===== src/rtl/reconf_coeff_loader.sv =====
// rtl/reconf_coeff_loader.sv - streams FIR coefficients into the filter RAM and gates the 300 kHz sample strobe
module reconf_coeff_loader #(
  parameter int P_NUM_TAP = 33,
  parameter int P_DIV     = 40
) (
  input  logic        iClk_12M,
  input  logic        iRsn,
  input  logic        iLoadStart,
  input  logic        iCoeffValid,
  input  logic [15:0] iCoeffData,
  output logic        oCoeffReady,
  output logic        oCoeffiUpdateFlag,
  output logic        oCsnRam,
  output logic        oWrnRam,
  output logic [5:0]  oAddrRam,
  output logic [15:0] oWrDtRam,
  output logic        oEnSample_300k,
  output logic        oLoadDone
);

  localparam int CW = $clog2(P_NUM_TAP + 1);
  localparam int DW = (P_DIV > 1) ? $clog2(P_DIV) : 1;

  typedef enum logic [1:0] {
    p_Idle  = 2'd0,
    p_Write = 2'd1,
    p_Done  = 2'd2,
    p_Run   = 2'd3
  } state_t;

  state_t        state;
  logic [CW-1:0] beat_cnt;
  logic [DW-1:0] div_cnt;
  logic          accept;
  logic          last_beat;
  logic          div_hit_next;

  // A beat lands only while writing with ready up; a restart request discards the beat offered with it.
  always_comb begin
    accept       = (state == p_Write) && oCoeffReady && iCoeffValid && !iLoadStart;
    last_beat    = (beat_cnt == CW'(P_NUM_TAP - 1));
    div_hit_next = (div_cnt == DW'(P_DIV - 2));
  end

  // Free-running sample divider, cleared only by reset so the sample grid never shifts on reloads.
  always_ff @(posedge iClk_12M) begin
    if (!iRsn) begin
      div_cnt <= '0;
    end else if (div_cnt == DW'(P_DIV - 1)) begin
      div_cnt <= '0;
    end else begin
      div_cnt <= div_cnt + DW'(1);
    end
  end

  // RAM write port: one strobe the cycle after each accepted beat, address and data held otherwise.
  always_ff @(posedge iClk_12M) begin
    if (!iRsn) begin
      oCsnRam  <= 1'b1;
      oWrnRam  <= 1'b1;
      oAddrRam <= '0;
      oWrDtRam <= '0;
    end else if (accept) begin
      oCsnRam  <= 1'b0;
      oWrnRam  <= 1'b0;
      oAddrRam <= 6'(beat_cnt + CW'(1));
      oWrDtRam <= iCoeffData;
    end else begin
      oCsnRam  <= 1'b1;
      oWrnRam  <= 1'b1;
    end
  end

  // Load sequencing; every control output is registered from the state being entered.
  always_ff @(posedge iClk_12M) begin
    if (!iRsn) begin
      state             <= p_Idle;
      beat_cnt          <= '0;
      oCoeffReady       <= 1'b0;
      oCoeffiUpdateFlag <= 1'b0;
      oLoadDone         <= 1'b0;
      oEnSample_300k    <= 1'b0;
    end else begin
      oLoadDone      <= 1'b0;
      oEnSample_300k <= 1'b0;
      case (state)
        p_Idle: begin
          if (iLoadStart) begin
            state             <= p_Write;
            beat_cnt          <= '0;
            oCoeffReady       <= 1'b1;
            oCoeffiUpdateFlag <= 1'b1;
          end
        end
        p_Write: begin
          oCoeffiUpdateFlag <= 1'b1;
          if (iLoadStart) begin
            // Restart: drop ready for one cycle so nothing offered alongside the restart lands.
            beat_cnt    <= '0;
            oCoeffReady <= 1'b0;
          end else if (accept && last_beat) begin
            state       <= p_Done;
            beat_cnt    <= beat_cnt + CW'(1);
            oCoeffReady <= 1'b0;
          end else begin
            if (accept) begin
              beat_cnt <= beat_cnt + CW'(1);
            end
            oCoeffReady <= 1'b1;
          end
        end
        p_Done: begin
          // Single cycle overlapping the final RAM strobe; load requests are ignored here.
          state             <= p_Run;
          oCoeffReady       <= 1'b0;
          oCoeffiUpdateFlag <= 1'b0;
          oLoadDone         <= 1'b1;
          oEnSample_300k    <= div_hit_next;
        end
        p_Run: begin
          if (iLoadStart) begin
            state             <= p_Write;
            beat_cnt          <= '0;
            oCoeffReady       <= 1'b1;
            oCoeffiUpdateFlag <= 1'b1;
          end else begin
            oEnSample_300k <= div_hit_next;
          end
        end
        default: begin
          state             <= p_Idle;
          oCoeffReady       <= 1'b0;
          oCoeffiUpdateFlag <= 1'b0;
        end
      endcase
    end
  end

endmodule


===== config.mk =====
export PLATFORM = ihp-sg13g2
export DESIGN_NAME = reconf_coeff_loader
export DESIGN_NICKNAME = d
export VERILOG_FILES = /design/src/rtl/reconf_coeff_loader.sv
export SDC_FILE = /design/constraint.sdc
export NUM_CORES = 1
export LEC_CHECK = 0
export ABC_AREA = 1
export ABC_CLOCK_PERIOD_IN_PS = 1600
export BUFFER_PORTS_ARGS = -buffer_cell sg13g2_buf_2
export CAP_MARGIN = 5
export CORE_UTILIZATION = 57
export CTS_BUF_LIST = sg13g2_buf_4 sg13g2_buf_8 sg13g2_buf_16
export DETAILED_ROUTE_END_ITERATION = 12
export PLACE_DENSITY = 0.91
export SYNTH_ARGS = -nofsm -noshare
export SYNTH_HDL_FRONTEND = slang
export SYNTH_SLANG_ARGS = --single-unit

===== constraint.sdc =====
create_clock -name iClk_12M -period 1.6 [get_ports iClk_12M]
set_input_delay 0.16 -clock iClk_12M [delete_from_list [all_inputs] [get_ports iClk_12M]]
set_output_delay 0.16 -clock iClk_12M [all_outputs]
set_load 0.05 [all_outputs]

===== ihp-sg13g2_excerpts/config.mk =====
# Some lines of ihp-sg13g2/config.mk
# A value set with ?= is a default, which the design's own settings replace.
export DONT_USE_CELLS += \
sg13g2_lgcp_1 \
sg13g2_sighold \
sg13g2_slgcp_1 \
sg13g2_dfrbp_2
export IO_PLACER_V ?= Metal2
export IO_PLACER_H ?= Metal3
export MIN_ROUTING_LAYER    ?= Metal2
export MAX_ROUTING_LAYER    ?= Metal5

===== ihp-sg13g2_excerpts/tech.lef =====
# Some lines of ihp-sg13g2/lef/sg13g2_tech.lef
LAYER Metal1
  TYPE ROUTING ;
  DIRECTION HORIZONTAL ;
  PITCH 0.42 ;
  WIDTH 0.16 ;
END Metal1
LAYER Metal2
  TYPE ROUTING ;
  DIRECTION VERTICAL ;
  PITCH 0.48 ;
  WIDTH 0.20 ;
END Metal2
LAYER Metal3
  TYPE ROUTING ;
  DIRECTION HORIZONTAL ;
  PITCH 0.42 ;
  WIDTH 0.20 ;
END Metal3
LAYER Metal4
  TYPE ROUTING ;
  DIRECTION VERTICAL ;
  PITCH 0.48 ;
  WIDTH 0.20 ;
END Metal4
LAYER Metal5
  TYPE ROUTING ;
  DIRECTION HORIZONTAL ;
  PITCH 0.42 ;
  WIDTH 0.20 ;
END Metal5
# Some lines of ihp-sg13g2/lef/sg13g2_stdcell.lef
SITE CoreSite
  CLASS CORE ;
  SIZE 0.48 BY 3.78 ;
END CoreSite

===== ihp-sg13g2_excerpts/setRC.tcl =====
# Some lines of ihp-sg13g2/setRC.tcl
# kohm/um and pF/um, for estimates until the routed wires are extracted.
set_layer_rc -layer Metal2 -resistance 2.53519E-03 -capacitance 1.69121E-04
set_layer_rc -layer Metal3 -resistance 1.54329E-03 -capacitance 1.82832E-04
set_layer_rc -layer Metal4 -resistance 6.31424E-04 -capacitance 1.66454E-04
set_layer_rc -layer Metal5 -resistance 6.84051E-04 -capacitance 8.57431E-05
set_wire_rc -signal -resistance 2.07259E-03 -capacitance 1.73072E-04
set_wire_rc -clock -resistance 2.48603E-03 -capacitance 1.44812E-04

===== ihp-sg13g2_excerpts/cells.lib =====
/* Parts of the Liberty data used for synthesis and timing (excerpt, values as in the source).
   Cells: for some kinds of gate, the type with the most instances after synthesis of the first run.
   It also covers part of the worst setup path after synthesis of the first run. Some of that path's
   arcs have their delay table, with only the index points near the path's slews and loads. Other
   cells, attributes and tables are omitted. */
/* ihp-sg13g2/lib/sg13g2_stdcell_typ_1p20V_25C.lib */
library (sg13g2_stdcell_typ_1p20V_25C) {
  delay_model : table_lookup;
  capacitive_load_unit (1,pf);
  leakage_power_unit : "1pW";
  time_unit : "1ns";
  voltage_unit : "1V";
  nom_temperature : 25;
  nom_voltage : 1.2;
  operating_conditions (sg13g2_stdcell_typ_1p20V_25C) {
    process : 1;
    temperature : 25;
    voltage : 1.2;
  }
  lu_table_template (TIMING_DELAY_7x7ds1) {
    variable_1 : input_net_transition;
    variable_2 : total_output_net_capacitance;
  }
  cell (sg13g2_a21oi_1) {
    area : 9.072;
    cell_leakage_power : 114.477;
    pin (Y) {
      direction : "output";
      function : "!((A1*A2)+B1)";
      timing () {
        related_pin : "A1";
        timing_sense : negative_unate;
        timing_type : combinational;
        cell_fall (TIMING_DELAY_7x7ds1) {
          index_1 ("0.0186, 0.0966");
          index_2 ("0.001, 0.0234, 0.039");
          values ( \
            "0.0394872, 0.134277, 0.198303", \
            "0.0686326, 0.176287, 0.240891" \
          );
        }
      }
    }
    pin (A1) {
      direction : "input";
      capacitance : 0.00301392;
    }
    pin (A2) {
      direction : "input";
      capacitance : 0.00304949;
    }
    pin (B1) {
      direction : "input";
      capacitance : 0.00287829;
    }
  }
  cell (sg13g2_buf_8) {
    area : 23.5872;
    pin (X) {
      direction : "output";
      function : "A";
      timing () {
        related_pin : "A";
        timing_sense : positive_unate;
        timing_type : combinational;
        cell_rise (TIMING_DELAY_7x7ds1) {
          index_1 ("0.0186, 0.0966");
          index_2 ("0.001, 0.1872");
          values ( \
            "0.0558704, 0.128711", \
            "0.0936785, 0.167695" \
          );
        }
      }
    }
    pin (A) {
      direction : "input";
      capacitance : 0.00856578;
    }
  }
  cell (sg13g2_dfrbpq_1) {
    area : 48.9888;
    cell_leakage_power : 510.516;
    pin (Q) {
      direction : "output";
      function : "IQ";
      timing () {
        related_pin : "CLK";
        timing_sense : non_unate;
        timing_type : rising_edge;
        cell_rise (TIMING_DELAY_7x7ds1) {
          index_1 ("0.0186, 0.0966");
          index_2 ("0.039, 0.0648, 0.108");
          values ( \
            "0.264872, 0.336742, 0.456284", \
            "0.303134, 0.374646, 0.494267" \
          );
        }
      }
    }
    pin (CLK) {
      direction : "input";
      capacitance : 0.00276968;
    }
    pin (D) {
      direction : "input";
      capacitance : 0.00141962;
    }
    pin (RESET_B) {
      direction : "input";
      capacitance : 0.00508666;
    }
    ff (IQ,IQN) {
      clear : "RESET_B'";
      clocked_on : "CLK";
      next_state : "D";
    }
  }
  cell (sg13g2_inv_1) {
    area : 5.4432;
    cell_leakage_power : 63.0032;
    pin (Y) {
      direction : "output";
      function : "!(A)";
    }
    pin (A) {
      direction : "input";
      capacitance : 0.00286745;
    }
  }
  cell (sg13g2_nand2_1) {
    area : 7.2576;
    pin (Y) {
      direction : "output";
      function : "!(A*B)";
      timing () {
        related_pin : "A";
        timing_sense : negative_unate;
        timing_type : combinational;
        cell_fall (TIMING_DELAY_7x7ds1) {
          index_1 ("0.0966, 0.174, 0.3294");
          index_2 ("0.001, 0.0234, 0.039");
          values ( \
            "0.0529312, 0.165599, 0.230177", \
            "0.0657727, 0.201198, 0.27019", \
            "0.083334, 0.257155, 0.338092" \
          );
        }
      }
    }
    pin (A) {
      direction : "input";
      capacitance : 0.00288593;
    }
    pin (B) {
      direction : "input";
      capacitance : 0.00297812;
    }
  }
  cell (sg13g2_nor2_2) {
    area : 10.8864;
    pin (Y) {
      direction : "output";
      function : "!(A+B)";
      timing () {
        related_pin : "A";
        timing_sense : negative_unate;
        timing_type : combinational;
        cell_rise (TIMING_DELAY_7x7ds1) {
          index_1 ("0.0186, 0.0966");
          index_2 ("0.001, 0.0234");
          values ( \
            "0.0393946, 0.106203", \
            "0.0627281, 0.136898" \
          );
        }
      }
    }
    pin (A) {
      direction : "input";
      capacitance : 0.00580332;
    }
    pin (B) {
      direction : "input";
      capacitance : 0.00560432;
    }
  }
}

# --- Use of the excerpt's cells after synthesis of the first run ---
synth_cell_usage:
  columns: ["cell", "count", "total_area_um2"]
  rows:
  - ["dfrbpq_1", 41, 2008.5]
  - ["inv_1", 34, 185.1]
  - ["a21oi_1", 27, 244.9]
  - ["nand2_1", 20, 145.2]
  - ["buf_8", 4, 94.3]
  - ["nor2_2", 2, 21.8]
  - ["types not in the excerpt (17)", 73, 660.4]
  - ["all cells", 201, 3360.2]

# --- Slew, load and delay along the worst setup path after synthesis of the first run ---
# Ideal clock, no wire load.
synth_path_start:
  path_kind: "flip-flop to flip-flop"
  launch_clk_at_ns: 0.0000
synth_path_arcs:
  columns: ["cell", "pins", "edge_in_out", "input_slew_ns", "fanout", "load_cap_pF", "cell_delay_ns", "out_arrival_ns"]
  rows:
  - ["dfrbpq_1", "CLK to Q", "rise to rise", 0.0000, 3, 0.0564, 0.3042, 0.3042]
  - ["nand2_1", "A to Y", "rise to fall", 0.2353, 2, 0.0087, 0.1242, 0.4285]
  - ["nor2_2", "A to Y", "fall to rise", 0.0965, 1, 0.0087, 0.0882, 0.5167]
  - ["buf_8", "A to X", "rise to rise", 0.0605, 9, 0.0441, 0.0932, 0.6098]
  - ["nand3_1", "B to Y", "rise to fall", 0.0369, 3, 0.0086, 0.1060, 0.7159]
  - ["nand2b_1", "B to Y", "fall to rise", 0.1074, 1, 0.0030, 0.0618, 0.7776]
  - ["a21oi_1", "A1 to Y", "rise to fall", 0.0446, 1, 0.0014, 0.0511, 0.8287]
synth_path_end:
  t_arrival_ns: 0.8287
  required_time_ns: 1.4770
  path_slack_ns: 0.6484

==> impl_results.html, run 1 <==
<table>
<tr><th>Metric</th><th>Value</th></tr>
<tr><th colspan="2">Worst setup path</th></tr>
<tr><td>Most frequent CP cell</td><td>sg13g2_nor2_2</td></tr>
<tr><td>Slowest stage cell, crit path</td><td>sg13g2_dfrbpq_1</td></tr>
<tr><td>Data required time of the critical path</td><td>1.69 ns</td></tr>
<tr><td>Crit path launch type</td><td>flip-flop</td></tr>
<tr><td>Worst stage delay on the critical path</td><td>around 0.23 ns</td></tr>
<tr><td>End of the worst register-to-register path</td><td>oWrDtRam[14]$_SDFFE_PN0P_</td></tr>
<tr><td>Worst path buffer plus inverter count</td><td>3</td></tr>
<tr><td>Largest fanout of any net on the critical path</td><td>8</td></tr>
<tr><td>Crit path max-delay family</td><td>buffers and inverters</td></tr>
<tr><td>R2R Path Start</td><td>state[0]$_SDFFE_PN0P_</td></tr>
<tr><td>Chain of cells forming the critical path</td><td>inv_4 -&gt; nor2_2 -&gt; nand2_2 -&gt; nor2_2 -&gt; buf_2 -&gt; buf_1 -&gt; o21ai_1 -&gt; a21oi_1</td></tr>
<tr><td>Worst path arrival time</td><td>1.30 ns</td></tr>
<tr><td>Path type of the worst setup path</td><td>reg2reg</td></tr>
<tr><td>Flop-to-flop setup slack</td><td>0.39 ns</td></tr>
<tr><td>Number of cells on the worst reg-to-reg path</td><td>8</td></tr>
<tr><td>Element type at the critical path end</td><td>flip-flop</td></tr>
<tr><th colspan="2">Route</th></tr>
<tr><td>Routed len/inst</td><td>18.2 um</td></tr>
<tr><td>Via count</td><td>1,511</td></tr>
<tr><td>Sum of routed wire length over all layers</td><td>5.60 mm</td></tr>
<tr><td>Iter 0 DRT Violations</td><td>a little under 90</td></tr>
<tr><td>First-pass DRT Iterations</td><td>4</td></tr>
<tr><td>Post-detailed-route DRC marker count</td><td>0</td></tr>
<tr><td>Final ANT Viol Nets</td><td>0</td></tr>
<tr><td>Vias per cell</td><td>4.92</td></tr>
<tr><th colspan="2">Hold path</th></tr>
<tr><td>Min-Delay Startpoint</td><td>iCoeffData[6]</td></tr>
<tr><td>Worst hold endpoint</td><td>oWrDtRam[6]$_SDFFE_PN0P_</td></tr>
<tr><td>Cell count of the worst hold path</td><td>3</td></tr>
<tr><td>Class of the tightest hold or removal check</td><td>in2reg</td></tr>
<tr><th colspan="2">CTS</th></tr>
<tr><td>CTS tree</td><td>built</td></tr>
<tr><td>Quantity of hold-fixing buffers added after cts</td><td>0</td></tr>
<tr><td>Maximum number of buffers from clock root to sink</td><td>2</td></tr>
<tr><td>Number of CTS-inserted buffers</td><td>9</td></tr>
<tr><td>Number of sinks on the clock net</td><td>slightly above 40</td></tr>
<tr><td>Clock root buffer</td><td>sg13g2_buf_4</td></tr>
<tr><td>Post-CTS Repair Setup Buffers</td><td>0</td></tr>
<tr><td>Quantity of gates resized following cts</td><td>0</td></tr>
<tr><td>Clock transition at path regs</td><td>0.04 ns</td></tr>
<tr><td>H-tree depth reported by CTS</td><td>3</td></tr>
<tr><td>Clock latency on the worst-skew pair</td><td>0.22 ns</td></tr>
<tr><th colspan="2">Yosys</th></tr>
<tr><td>Number of instances in the synthesized netlist</td><td>201</td></tr>
<tr><td>Total of warnings raised by yosys</td><td>1</td></tr>
<tr><td>Share of Yosys cell area claimed by the top area cell type</td><td>59.8%</td></tr>
<tr><td>Count of distinct cell types in the synthesized netlist</td><td>23</td></tr>
<tr><td>Main synth FF type</td><td>sg13g2_dfrbpq_1</td></tr>
<tr><td>Netlist Area Pre-Place</td><td>3360 um^2</td></tr>
<tr><td>Cell types with the largest area share after synthesis</td><td>sg13g2_dfrbpq_1 (60%), sg13g2_a21oi_1 (7.3%), sg13g2_o21ai_1 (5.9%)</td></tr>
<tr><td>Share of the yosys chip area belonging to registers</td><td>59.8%</td></tr>
<tr><td>Commonest cells in the synthesized netlist</td><td>sg13g2_dfrbpq_1 (41), sg13g2_inv_1 (34), sg13g2_a21oi_1 (27)</td></tr>
<tr><td>Register bit count reported by yosys</td><td>just over 40</td></tr>
<tr><td>Synth Area per Inst</td><td>~17 um^2</td></tr>
<tr><td>Most instantiated library cell after synthesis</td><td>sg13g2_dfrbpq_1</td></tr>
<tr><td>Yosys top cell by area</td><td>sg13g2_dfrbpq_1</td></tr>
<tr><th colspan="2">Placement</th></tr>
<tr><td>Final GP Congestion</td><td>about 0.51</td></tr>
<tr><td>DP Wirelength</td><td>4.47 mm</td></tr>
<tr><td>Post-placement worst setup slack</td><td>0.445 ns</td></tr>
<tr><td>Port buffer count</td><td>47</td></tr>
<tr><th colspan="2">Floorplan</th></tr>
<tr><td>Number of standard-cell rows in the floorplan</td><td>19</td></tr>
<tr><td>Number of tap cells added at floorplan</td><td>0</td></tr>
<tr><td>Count of boundary I/O pins</td><td>between 40 and 50</td></tr>
<tr><td>Starting density of the core</td><td>between 60% and 70%</td></tr>
<tr><td>Width of the chip</td><td>112 um</td></tr>
<tr><td>Core Footprint</td><td>~5500 um^2</td></tr>
<tr><td>Total Die Area</td><td>12,500 um^2</td></tr>
<tr><td>Chip Height</td><td>112 um</td></tr>
<tr><th colspan="2">GRT</th></tr>
<tr><td>Remaining global-route overflow</td><td>0</td></tr>
<tr><td>Overall global routing resource usage</td><td>6.71%</td></tr>
<tr><td>Global-route wire length before repair</td><td>9.20 mm</td></tr>
<tr><td>Initial antenna violation count</td><td>0</td></tr>
<tr><td>Maximum number of pins on one net before global-route repair</td><td>9</td></tr>
<tr><td>Via count of the first global-routing pass</td><td>between 1,500 and 2,000</td></tr>
<tr><th colspan="2">Timing</th></tr>
<tr><td>Shortest period the worst path allows</td><td>between 1 and 1.5 ns</td></tr>
<tr><td>RSZ-0062 raised after global routing</td><td>false</td></tr>
<tr><td>Max Clk Rate</td><td>827 MHz</td></tr>
<tr><td>Number of setup violations in the final report</td><td>0</td></tr>
<tr><td>Final-layout setup total negative slack</td><td>0 ns</td></tr>
<tr><td>Pin slew with the least headroom to its limit</td><td>0.191 ns</td></tr>
<tr><td>Final Hold Viols</td><td>0</td></tr>
<tr><td>Pins over their fanout limit</td><td>0</td></tr>
<tr><td>Setup WS post-layout</td><td>between 0.3 and 0.4 ns</td></tr>
<tr><td>Number of max-slew violations in the final report</td><td>0</td></tr>
<tr><td>Clock tree skew after final layout</td><td>0.00421 ns</td></tr>
<tr><td>Final worst-path cycle share</td><td>75.6%</td></tr>
<tr><td>Max-Slew Margin vs Limit</td><td>about 92%</td></tr>
<tr><th colspan="2">Pwr</th></tr>
<tr><td>Lkg Pwr</td><td>between 100 and 150 nW</td></tr>
<tr><td>Power per unit of standard cell area</td><td>469 nW/um^2</td></tr>
<tr><td>Max rail drop VDD</td><td>4.75 mV</td></tr>
<tr><th colspan="2">Flow run</th></tr>
<tr><td>Maximum capacitance violations</td><td>0</td></tr>
<tr><th colspan="2">Cells and area</th></tr>
<tr><td>Syn-to-layout area delta</td><td>25.1%</td></tr>
<tr><td>Share of final-layout standard cells stronger than drive strength 1</td><td>~20%</td></tr>
<tr><td>Antenna Cells</td><td>0</td></tr>
<tr><td>Final-stage net count</td><td>322</td></tr>
<tr><td>Number of fillers in the final layout</td><td>roughly 230</td></tr>
<tr><th colspan="2">Status</th></tr>
<tr><td>Status</td><td>complete, no violations</td></tr>
</table>
cells by family after synthesis:
family | share of synthesized area (%)
compound gates | 13.9
xor+xnor | 0.432
buf+inv | 9.99
flops | 59.8
other cells | 0.216
simple gates | 15.7
cell usage in the layout, fill, tap and decap left out:
cell             count
sg13g2_a22oi_1       2
sg13g2_nand2_1      20
sg13g2_nand3b_1      3
sg13g2_and3_1        1
sg13g2_inv_1        41
sg13g2_nand2b_1      3
sg13g2_nand2_2       1
sg13g2_buf_1        12
sg13g2_nor3_1        7
sg13g2_a21oi_1      27
sg13g2_nor2_2        2
sg13g2_and2_1        1
sg13g2_xnor2_1       1
sg13g2_buf_2        48
sg13g2_o21ai_1      22
sg13g2_nand3_1       5
sg13g2_nor4_1        2
sg13g2_inv_4         1
sg13g2_nor3_2        1
sg13g2_buf_4         9
sg13g2_tiehi        41
sg13g2_dfrbpq_1     41
sg13g2_nor2_1       16
area by class of cell:
class                           instances  area, um^2  share of cell area [%]
Tie cell                               41         298                    7.08
Clock buffer                            9         131                    3.11
Inverter                               35         196                    4.66
Timing Repair Buffer                   60         523                    12.4
Clock inverter                          7        38.1                   0.907
Multi-Input combinational cell        114        1010                    24.0
Sequential cell                        41        2010                    47.8
how the worst max path moves through the flow:
stage	depth (start not counted)	to	startpoint
after global routing	8	oWrDtRam[10]$_SDFFE_PN0P_	state[0]$_SDFFE_PN0P_
after detailed placement	8	oWrDtRam[0]$_SDFFE_PN0P_	state[0]$_SDFFE_PN0P_
after CTS	8	oWrDtRam[0]$_SDFFE_PN0P_	state[0]$_SDFFE_PN0P_
after global placement	8	oWrDtRam[3]$_SDFFE_PN0P_	state[0]$_SDFFE_PN0P_
after floorplan	6	oCoeffReady$_SDFFE_PN0P_	oCoeffReady$_SDFFE_PN0P_
final	8	oWrDtRam[14]$_SDFFE_PN0P_	state[0]$_SDFFE_PN0P_
registers in the layout, summed over array words and instances (netlist names), 2 cells and up:
name,flops
div_cnt,6
state,2
oWrDtRam,16
oAddrRam,6
beat_cnt,6
per-layer routing:
metal   vias to the layer above  wire (um)  GRT usage [%]
Metal5                        -          0              0
Metal2                      648       3180           17.9
Metal1                      839          -              -
Metal4                        0         92              0
Metal3                       24       2330           9.92
worst min-delay path, cell delays in order:
cell and delay [ns]:
sg13g2_buf_2 0.06, sg13g2_inv_1 0.03, sg13g2_a21oi_1 0.05
power breakdown:
| part | internal (W) | switching (W) |
|---|---|---|
| sequential | 0.00140 | 0.00000841 |
| clock | 0.000220 | 0.000231 |
| combinational | 0.0000344 | 0.0000724 |
| total | 0.00166 | 0.000311 |
metrics by stage:
| step | hold WS, ns | util (%) | instances | instance area (um^2) | power (W) |
|---|---|---|---|---|---|
| floorplan | 0.256 | - | 241 | 3650 | 0.00150 |
| finish | 0.0986 | 76.7 | 307 | 4200 | 0.00197 |
| global route | 0.0847 | 76.7 | 307 | 4200 | 0.00203 |
| CTS | 0.0932 | 76.7 | 307 | 4200 | 0.00198 |
| detailed placement | 0.275 | 73.6 | 291 | 4030 | 0.00153 |
| global placement | 0.268 | 73.6 | 291 | 4030 | 0.00153 |
Note: power is estimated with default switching activity, not from simulation.
==> run 2, diff against run 1 <==
==> config.mk (replaced) <==
export PLATFORM = ihp-sg13g2
export DESIGN_NAME = reconf_coeff_loader
export DESIGN_NICKNAME = d
export VERILOG_FILES = /design/src/rtl/reconf_coeff_loader.sv
export SDC_FILE = /design/constraint.sdc
export NUM_CORES = 1
export LEC_CHECK = 0
export ABC_AREA = 0
export ABC_CLOCK_PERIOD_IN_PS = 1070
export BUFFER_PORTS_ARGS = -buffer_cell sg13g2_buf_2
export CAP_MARGIN = 5
export CORE_UTILIZATION = 49
export CTS_BUF_LIST = sg13g2_buf_4 sg13g2_buf_8 sg13g2_buf_16
export DETAILED_ROUTE_END_ITERATION = 12
export PLACE_DENSITY = 0.83
export SYNTH_ARGS = -nofsm -noshare
export SYNTH_HDL_FRONTEND = slang
export SYNTH_SLANG_ARGS = --single-unit
==> constraint.sdc (replaced) <==
create_clock -name iClk_12M -period 1.07 [get_ports iClk_12M]
set_input_delay 0.107 -clock iClk_12M [delete_from_list [all_inputs] [get_ports iClk_12M]]
set_output_delay 0.107 -clock iClk_12M [all_outputs]
set_load 0.05 [all_outputs]
==> impl_results.html, run 2 <==
<table>
<tr><th>Metric</th><th>Value</th></tr>
<tr><th colspan="2">CTS</th></tr>
<tr><td>Quantity of hold-fixing buffers added after cts</td><td>0</td></tr>
<tr><td>Number of CTS-inserted buffers</td><td>9</td></tr>
<tr><td>Number of sinks on the clock net</td><td>41</td></tr>
<tr><td>Clock transition at path regs</td><td>0.05 ns</td></tr>
<tr><td>Maximum number of buffers from clock root to sink</td><td>2</td></tr>
<tr><td>Clock root buffer</td><td>sg13g2_buf_4</td></tr>
<tr><td>H-tree depth reported by CTS</td><td>3</td></tr>
<tr><td>Clock latency on the worst-skew pair</td><td>around 0.23 ns</td></tr>
<tr><td>CTS tree</td><td>built</td></tr>
<tr><th colspan="2">Floorplan</th></tr>
<tr><td>Number of standard-cell rows in the floorplan</td><td>22</td></tr>
<tr><td>Starting density of the core</td><td>50.6%</td></tr>
<tr><td>Chip Height</td><td>120 um</td></tr>
<tr><td>Width of the chip</td><td>120 um</td></tr>
<tr><td>Total Die Area</td><td>around 14,000 um^2</td></tr>
<tr><td>Number of tap cells added at floorplan</td><td>0</td></tr>
<tr><td>Core Footprint</td><td>7070 um^2</td></tr>
<tr><td>Count of boundary I/O pins</td><td>48</td></tr>
<tr><th colspan="2">Route</th></tr>
<tr><td>Via count</td><td>roughly 1,700</td></tr>
<tr><td>Routed len/inst</td><td>19.3 um</td></tr>
<tr><td>Sum of routed wire length over all layers</td><td>slightly above 6 mm</td></tr>
<tr><td>Metal4 routed WL</td><td>about 110 um</td></tr>
<tr><td>Post-detailed-route DRC marker count</td><td>0</td></tr>
<tr><td>Metal2 routed wirelength after detailed routing</td><td>3.62 mm</td></tr>
<tr><td>Vias per cell</td><td>5.15</td></tr>
<tr><td>First-pass DRT Iterations</td><td>4</td></tr>
<tr><td>Wire length on Metal3</td><td>2.49 mm</td></tr>
<tr><td>Iter 0 DRT Violations</td><td>63</td></tr>
<tr><td>Final ANT Viol Nets</td><td>0</td></tr>
<tr><th colspan="2">Pwr</th></tr>
<tr><td>Max rail drop VDD</td><td>between 8 and 9 mV</td></tr>
<tr><td>Power per unit of standard cell area</td><td>651 nW/um^2</td></tr>
<tr><td>Lkg Pwr</td><td>176 nW</td></tr>
<tr><th colspan="2">GRT</th></tr>
<tr><td>Maximum number of pins on one net before global-route repair</td><td>9</td></tr>
<tr><td>Via count of the first global-routing pass</td><td>1,675</td></tr>
<tr><td>Initial antenna violation count</td><td>0</td></tr>
<tr><td>Remaining global-route overflow</td><td>0</td></tr>
<tr><td>Global-route wire length before repair</td><td>9.78 mm</td></tr>
<tr><td>Overall global routing resource usage</td><td>6.10%</td></tr>
<tr><th colspan="2">Timing</th></tr>
<tr><td>Pin slew with the least headroom to its limit</td><td>0.179 ns</td></tr>
<tr><td>Final worst-path cycle share</td><td>97.7%</td></tr>
<tr><td>Shortest period the worst path allows</td><td>1.05 ns</td></tr>
<tr><td>Final Hold Viols</td><td>0</td></tr>
<tr><td>Number of setup violations in the final report</td><td>0</td></tr>
<tr><td>RSZ-0062 raised after global routing</td><td>true</td></tr>
<tr><td>Number of max-slew violations in the final report</td><td>0</td></tr>
<tr><td>Max Clk Rate</td><td>956 MHz</td></tr>
<tr><td>Clock tree skew after final layout</td><td>0.00405 ns</td></tr>
<tr><td>Final-layout setup total negative slack</td><td>0 ns</td></tr>
<tr><td>Pins over their fanout limit</td><td>0</td></tr>
<tr><td>Worst Hold Slack</td><td>around 0.05 ns</td></tr>
<tr><td>Max-Slew Margin vs Limit</td><td>92.9%</td></tr>
<tr><th colspan="2">Yosys</th></tr>
<tr><td>Yosys top cell by area</td><td>sg13g2_dfrbpq_1</td></tr>
<tr><td>Netlist Area Pre-Place</td><td>approximately 3600 um^2</td></tr>
<tr><td>Main synth FF type</td><td>sg13g2_dfrbpq_1</td></tr>
<tr><td>Synth Area per Inst</td><td>around 17 um^2</td></tr>
<tr><td>Share of Yosys cell area claimed by the top area cell type</td><td>56.2%</td></tr>
<tr><td>Commonest cells in the synthesized netlist</td><td>sg13g2_dfrbpq_1 (41), sg13g2_a21oi_1 (29), sg13g2_nand2_1 (29)</td></tr>
<tr><td>Most instantiated library cell after synthesis</td><td>sg13g2_dfrbpq_1</td></tr>
<tr><td>Total of warnings raised by yosys</td><td>1</td></tr>
<tr><td>Cell types with the largest area share after synthesis</td><td>sg13g2_dfrbpq_1 (56%), sg13g2_a21oi_1 (7.4%), sg13g2_nand2_1 (5.9%)</td></tr>
<tr><td>Count of distinct cell types in the synthesized netlist</td><td>28</td></tr>
<tr><td>Share of the yosys chip area belonging to registers</td><td>a little under three fifths</td></tr>
<tr><td>Register bit count reported by yosys</td><td>41</td></tr>
<tr><td>Number of instances in the synthesized netlist</td><td>205</td></tr>
<tr><th colspan="2">Cells and area</th></tr>
<tr><td>Leading cell type in the layout, fill and taps excluded</td><td>sg13g2_buf_2</td></tr>
<tr><td>Top reg by flops</td><td>oWrDtRam</td></tr>
<tr><td>Syn-to-layout area delta</td><td>27.0%</td></tr>
<tr><td>Most frequent cells in the layout</td><td>sg13g2_buf_2 (51), sg13g2_tiehi (41), sg13g2_dfrbpq_1 (39)</td></tr>
<tr><td>Number of fillers in the final layout</td><td>380</td></tr>
<tr><td>Final-stage net count</td><td>338</td></tr>
<tr><td>Number of flip-flops in the largest register</td><td>16</td></tr>
<tr><td>Antenna Cells</td><td>0</td></tr>
<tr><td>Share of final-layout standard cells stronger than drive strength 1</td><td>21.4%</td></tr>
<tr><th colspan="2">Hold path</th></tr>
<tr><td>Class of the tightest hold or removal check</td><td>in2reg</td></tr>
<tr><td>Cell count of the worst hold path</td><td>3</td></tr>
<tr><th colspan="2">Worst setup path</th></tr>
<tr><td>Largest fanout of any net on the critical path</td><td>7</td></tr>
<tr><td>Path type of the worst setup path</td><td>reg2reg</td></tr>
<tr><td>Worst stage delay on the critical path</td><td>0.20 ns</td></tr>
<tr><td>Data required time of the critical path</td><td>between 1 and 1.5 ns</td></tr>
<tr><td>Crit path launch type</td><td>flip-flop</td></tr>
<tr><td>Slowest stage cell, crit path</td><td>sg13g2_dfrbpq_2</td></tr>
<tr><td>Chain of cells forming the critical path</td><td>nand2b_2 -&gt; nor3_2 -&gt; buf_2 -&gt; buf_4 -&gt; nand2_1 -&gt; a21oi_1</td></tr>
<tr><td>Number of cells on the worst reg-to-reg path</td><td>6</td></tr>
<tr><td>Worst path arrival time</td><td>1.14 ns</td></tr>
<tr><td>Element type at the critical path end</td><td>flip-flop</td></tr>
<tr><th colspan="2">Placement</th></tr>
<tr><td>Final GP Congestion</td><td>0.455</td></tr>
<tr><td>Port buffer count</td><td>47</td></tr>
<tr><td>DP Wirelength</td><td>4.92 mm</td></tr>
<tr><th colspan="2">Flow run</th></tr>
<tr><td>Maximum capacitance violations</td><td>0</td></tr>
<tr><th colspan="2">Status</th></tr>
<tr><td>Status</td><td>complete, no violations</td></tr>
</table>
run 2: metal layers:
metal   up-vias  global-route usage [%]  share of wire, %
Metal5        -                       0                 0
Metal4        0                       0               1.8
Metal3       23                    8.70                40
Metal2      729                    16.7                58
Metal1      911                       -                 -
run 2: final cells by class:
class	count	area (um^2)	share of cell area, %
inverters	5	27.2	0.600
flip-flops and latches	41	2010	44.3
repair buffers	73	670	14.8
tie cells	41	298	6.56
clock inverters	7	38.1	0.840
clock buffers	9	131	2.88
multi-input cells	147	1360	30.0
run 2: path summary, 6_finish.rpt:
check / from / slack [ns] / endpoint
max: state[1]$_SDFFE_PN0P_ / 0.02 / oWrDtRam[4]$_SDFFE_PN0P_
min: iCoeffData[6] / 0.05 / oWrDtRam[6]$_SDFFE_PN0P_
max reg2reg: state[1]$_SDFFE_PN0P_ / 0.02 / oWrDtRam[4]$_SDFFE_PN0P_
min reg2reg: oWrDtRam[15]$_SDFFE_PN0P_ / 0.30 / oWrDtRam[15]$_SDFFE_PN0P_
run 2: critical path, delay by kind of cell, from the launching register on:
| kind | cells | cell delay, ns |
|---|---|---|
| compound gates | 1 | 0.08 |
| buf+inv | 2 | 0.28 |
| flops | 1 | 0.20 |
| simple gates | 3 | 0.35 |
run 2: kinds of logic after synthesis:
logic type                Yosys count  share of synthesized area, %
and+or+nand+nor                    99                          24.5
DFF                                41                          56.2
AOI/OAI and AO/OA                  40                          10.3
buffers and inverters              16                          5.54
xor gates and xnor gates            8                          3.25
other                               1                         0.203
run 2: through the flow:
step                      util (%)  cells  worst slack [ns]  power, W  area [um^2]
after floorplan                  -    245            0.0133   0.00224         3860
after global placement        60.7    303            0.0696   0.00229         4290
after detailed placement      60.7    303           -0.0120   0.00229         4290
after CTS                     63.1    319          0.000588   0.00296         4460
after global routing          64.2    323           -0.0324   0.00305         4540
final                         64.2    323            0.0241   0.00295         4540
run 2: repair_timing:
item,CTS,global route
setup buffers,0,4
pin swaps,0,1
gates resized for setup,1,11
setup endpoints to repair,1,20
hold endpoints to repair,0,0
run 2: power by group:
| part | switching, W | internal, W |
|---|---|---|
| clock network | 0.000350 | 0.000328 |
| logic | 0.000102 | 0.0000600 |
| registers | 0.0000155 | 0.00210 |
==> run 3, diff against run 2 <==
--- a/config.mk
+++ b/config.mk
@@ -13,6 +13,7 @@
 export CTS_BUF_LIST = sg13g2_buf_4 sg13g2_buf_8 sg13g2_buf_16
 export DETAILED_ROUTE_END_ITERATION = 12
 export PLACE_DENSITY = 0.83
+export REMOVE_ABC_BUFFERS = 1
 export SYNTH_ARGS = -nofsm -noshare
 export SYNTH_HDL_FRONTEND = slang
 export SYNTH_SLANG_ARGS = --single-unit
==> constraint.sdc (replaced) <==
create_clock -name iClk_12M -period 1.07 [get_ports iClk_12M]
set_input_delay 0.107 -clock iClk_12M [delete_from_list [all_inputs] [get_ports iClk_12M]]
set_output_delay 0.107 -clock iClk_12M [all_outputs]
set_load 0.02 [all_outputs]
==> impl_results.html, run 3 (synthesis results as in run 2) <==
<table>
<tr><th>Metric</th><th>Value</th></tr>
<tr><th colspan="2">CTS</th></tr>
<tr><td>CTS tree</td><td>built</td></tr>
<tr><td>Clock root buffer</td><td>sg13g2_buf_4</td></tr>
<tr><td>Maximum number of buffers from clock root to sink</td><td>2</td></tr>
<tr><td>Clock transition at path regs</td><td>0.05 ns</td></tr>
<tr><td>Number of CTS-inserted buffers</td><td>9</td></tr>
<tr><td>Clock latency on the worst-skew pair</td><td>~0.23 ns</td></tr>
<tr><td>Number of sinks on the clock net</td><td>41</td></tr>
<tr><td>H-tree depth reported by CTS</td><td>3</td></tr>
<tr><th colspan="2">Timing</th></tr>
<tr><td>Worst Hold Slack</td><td>0.0482 ns</td></tr>
<tr><td>Clock tree skew after final layout</td><td>0.00778 ns</td></tr>
<tr><td>Final worst-path cycle share</td><td>between 90% and 100%</td></tr>
<tr><td>Pin slew with the least headroom to its limit</td><td>0.269 ns</td></tr>
<tr><td>Number of max-slew violations in the final report</td><td>0</td></tr>
<tr><td>Shortest period the worst path allows</td><td>1.01 ns</td></tr>
<tr><td>Setup WS post-layout</td><td>0.0624 ns</td></tr>
<tr><td>Max-Slew Margin vs Limit</td><td>between 80 and 90%</td></tr>
<tr><td>Final-layout setup total negative slack</td><td>0 ns</td></tr>
<tr><td>Final Hold Viols</td><td>0</td></tr>
<tr><td>Max Clk Rate</td><td>992 MHz</td></tr>
<tr><td>Number of setup violations in the final report</td><td>0</td></tr>
<tr><td>Pins over their fanout limit</td><td>0</td></tr>
<tr><td>RSZ-0062 raised after global routing</td><td>true</td></tr>
<tr><th colspan="2">Cells and area</th></tr>
<tr><td>Top reg by flops</td><td>oWrDtRam</td></tr>
<tr><td>Post-route core utilization</td><td>63.9%</td></tr>
<tr><td>Share of final-layout standard cells stronger than drive strength 1</td><td>22.2%</td></tr>
<tr><td>Syn-to-layout area delta</td><td>26.4%</td></tr>
<tr><td>Most frequent cells in the layout</td><td>sg13g2_buf_2 (54), sg13g2_tiehi (41), sg13g2_dfrbpq_1 (40)</td></tr>
<tr><td>Leading cell type in the layout, fill and taps excluded</td><td>sg13g2_buf_2</td></tr>
<tr><td>Number of fillers in the final layout</td><td>between 300 and 400</td></tr>
<tr><td>Number of flip-flops in the largest register</td><td>16</td></tr>
<tr><td>Final-stage net count</td><td>335</td></tr>
<tr><td>Antenna Cells</td><td>0</td></tr>
<tr><th colspan="2">Pwr</th></tr>
<tr><td>Max rail drop VDD</td><td>around 6.1 mV</td></tr>
<tr><td>Total chip power</td><td>0.00294 W</td></tr>
<tr><td>Power per unit of standard cell area</td><td>about 650 nW/um^2</td></tr>
<tr><td>Lkg Pwr</td><td>183 nW</td></tr>
<tr><th colspan="2">Route</th></tr>
<tr><td>Final ANT Viol Nets</td><td>0</td></tr>
<tr><td>Vias per cell</td><td>between 5 and 6</td></tr>
<tr><td>Sum of routed wire length over all layers</td><td>6.41 mm</td></tr>
<tr><td>First-pass DRT Iterations</td><td>5</td></tr>
<tr><td>Iter 0 DRT Violations</td><td>between 100 and 150</td></tr>
<tr><td>Via count</td><td>1,629</td></tr>
<tr><td>Post-detailed-route DRC marker count</td><td>0</td></tr>
<tr><td>Routed len/inst</td><td>20.0 um</td></tr>
<tr><th colspan="2">Worst setup path</th></tr>
<tr><td>Worst path buffer plus inverter count</td><td>2</td></tr>
<tr><td>Number of cells on the worst reg-to-reg path</td><td>6</td></tr>
<tr><td>Worst path arrival time</td><td>1.10 ns</td></tr>
<tr><td>Crit path max-delay family</td><td>simple AND/OR/NAND/NOR gates</td></tr>
<tr><td>Path type of the worst setup path</td><td>reg2reg</td></tr>
<tr><td>Instance count on the critical path</td><td>6</td></tr>
<tr><td>Worst stage delay on the critical path</td><td>0.22 ns</td></tr>
<tr><td>Flop-to-flop setup slack</td><td>0.06 ns</td></tr>
<tr><td>Chain of cells forming the critical path</td><td>nand2_2 -&gt; nor3_2 -&gt; buf_4 -&gt; buf_2 -&gt; nor2_1 -&gt; nor3_1</td></tr>
<tr><td>Slowest stage cell, crit path</td><td>sg13g2_dfrbpq_1</td></tr>
<tr><td>Crit path launch type</td><td>flip-flop</td></tr>
<tr><td>Element type at the critical path end</td><td>flip-flop</td></tr>
<tr><td>Largest fanout of any net on the critical path</td><td>7</td></tr>
<tr><td>Data required time of the critical path</td><td>1.16 ns</td></tr>
<tr><th colspan="2">Floorplan</th></tr>
<tr><td>Count of boundary I/O pins</td><td>48</td></tr>
<tr><td>Width of the chip</td><td>between 100 and 150 um</td></tr>
<tr><td>Starting density of the core</td><td>roughly 50%</td></tr>
<tr><td>Total Die Area</td><td>14,500 um^2</td></tr>
<tr><td>Number of tap cells added at floorplan</td><td>0</td></tr>
<tr><td>Core Footprint</td><td>7070 um^2</td></tr>
<tr><td>Chip Height</td><td>120 um</td></tr>
<tr><td>Number of standard-cell rows in the floorplan</td><td>22</td></tr>
<tr><th colspan="2">Placement</th></tr>
<tr><td>Port buffer count</td><td>47</td></tr>
<tr><td>DP Wirelength</td><td>roughly 5 mm</td></tr>
<tr><td>Post-placement worst setup slack</td><td>-0.000398 ns</td></tr>
<tr><td>Final GP Congestion</td><td>about 0.46</td></tr>
<tr><th colspan="2">Hold path</th></tr>
<tr><td>Class of the tightest hold or removal check</td><td>in2reg</td></tr>
<tr><td>Cell count of the worst hold path</td><td>3</td></tr>
<tr><th colspan="2">GRT</th></tr>
<tr><td>Initial antenna violation count</td><td>0</td></tr>
<tr><td>Remaining global-route overflow</td><td>0</td></tr>
<tr><td>Global-route wire length before repair</td><td>approximately 9.6 mm</td></tr>
<tr><td>Overall global routing resource usage</td><td>6.13%</td></tr>
<tr><td>Via count of the first global-routing pass</td><td>1,602</td></tr>
<tr><td>Maximum number of pins on one net before global-route repair</td><td>9</td></tr>
<tr><th colspan="2">Flow run</th></tr>
<tr><td>Maximum capacitance violations</td><td>0</td></tr>
<tr><th colspan="2">Status</th></tr>
<tr><td>Status</td><td>complete, no violations</td></tr>
</table>
## run 3: metrics by stage
| step | cells | cell area (um^2) |
|---|---|---|
| detailed placement | 302 | 4310 |
| CTS | 318 | 4480 |
| floorplan | 234 | 3690 |
| finish | 320 | 4510 |
| global route | 320 | 4510 |
| global placement | 302 | 4310 |
## run 3: area by class of cell
cell class | instances | area (um^2) | share of cell area (%)
flip-flops and latches | 41 | 2010 | 44.5
clock inverters | 7 | 38.1 | 0.844
tie cells | 41 | 298 | 6.59
multi-input cells | 147 | 1360 | 30.2
repair buffers | 70 | 646 | 14.3
clock buffers | 9 | 131 | 2.89
inverters | 5 | 27.2 | 0.603
## run 3: timing repair
action                     4_1_cts  5_1_grt
setup endpoints to repair        7       18
setup buffers                    0        2
pin swaps                        0        1
resized for setup                1        7
gates cloned                     0        0
hold buffers                     0        0
## run 3: worst paths after layout
check,from,end
max reg2reg,oCoeffReady$_SDFFE_PN0P_,oAddrRam[1]$_SDFFE_PN0P_
min reg2reg,oWrDtRam[3]$_SDFFE_PN0P_,oWrDtRam[3]$_SDFFE_PN0P_
min,iCoeffData[13],oWrDtRam[13]$_SDFFE_PN0P_
max,oCoeffReady$_SDFFE_PN0P_,oAddrRam[1]$_SDFFE_PN0P_
## run 3: worst register-to-register path, stage delays in order (launching register included)
cell	delay [ns]
sg13g2_dfrbpq_1	0.22
sg13g2_nand2_2	0.10
sg13g2_nor3_2	0.15
sg13g2_buf_4	0.15
sg13g2_buf_2	0.11
sg13g2_nor2_1	0.04
sg13g2_nor3_1	0.09
## run 3: power breakdown
part | switching, W | internal [W] | total [W]
Clock | 0.000353 | 0.000328 | 0.000682
Sequential | 0.0000153 | 0.00210 | 0.00211
Combinational | 0.0000857 | 0.0000596 | 0.000145
## run 3: layer usage
| metal | track usage [%] | vias up | routed length [um] |
|---|---|---|---|
| Metal2 | 15.7 | 705 | 3270 |
| Metal3 | 9.43 | 19 | 3020 |
| Metal1 | - | 905 | - |
| Metal4 | 0.198 | 0 | 120 |
| Metal5 | 0 | - | 0 |
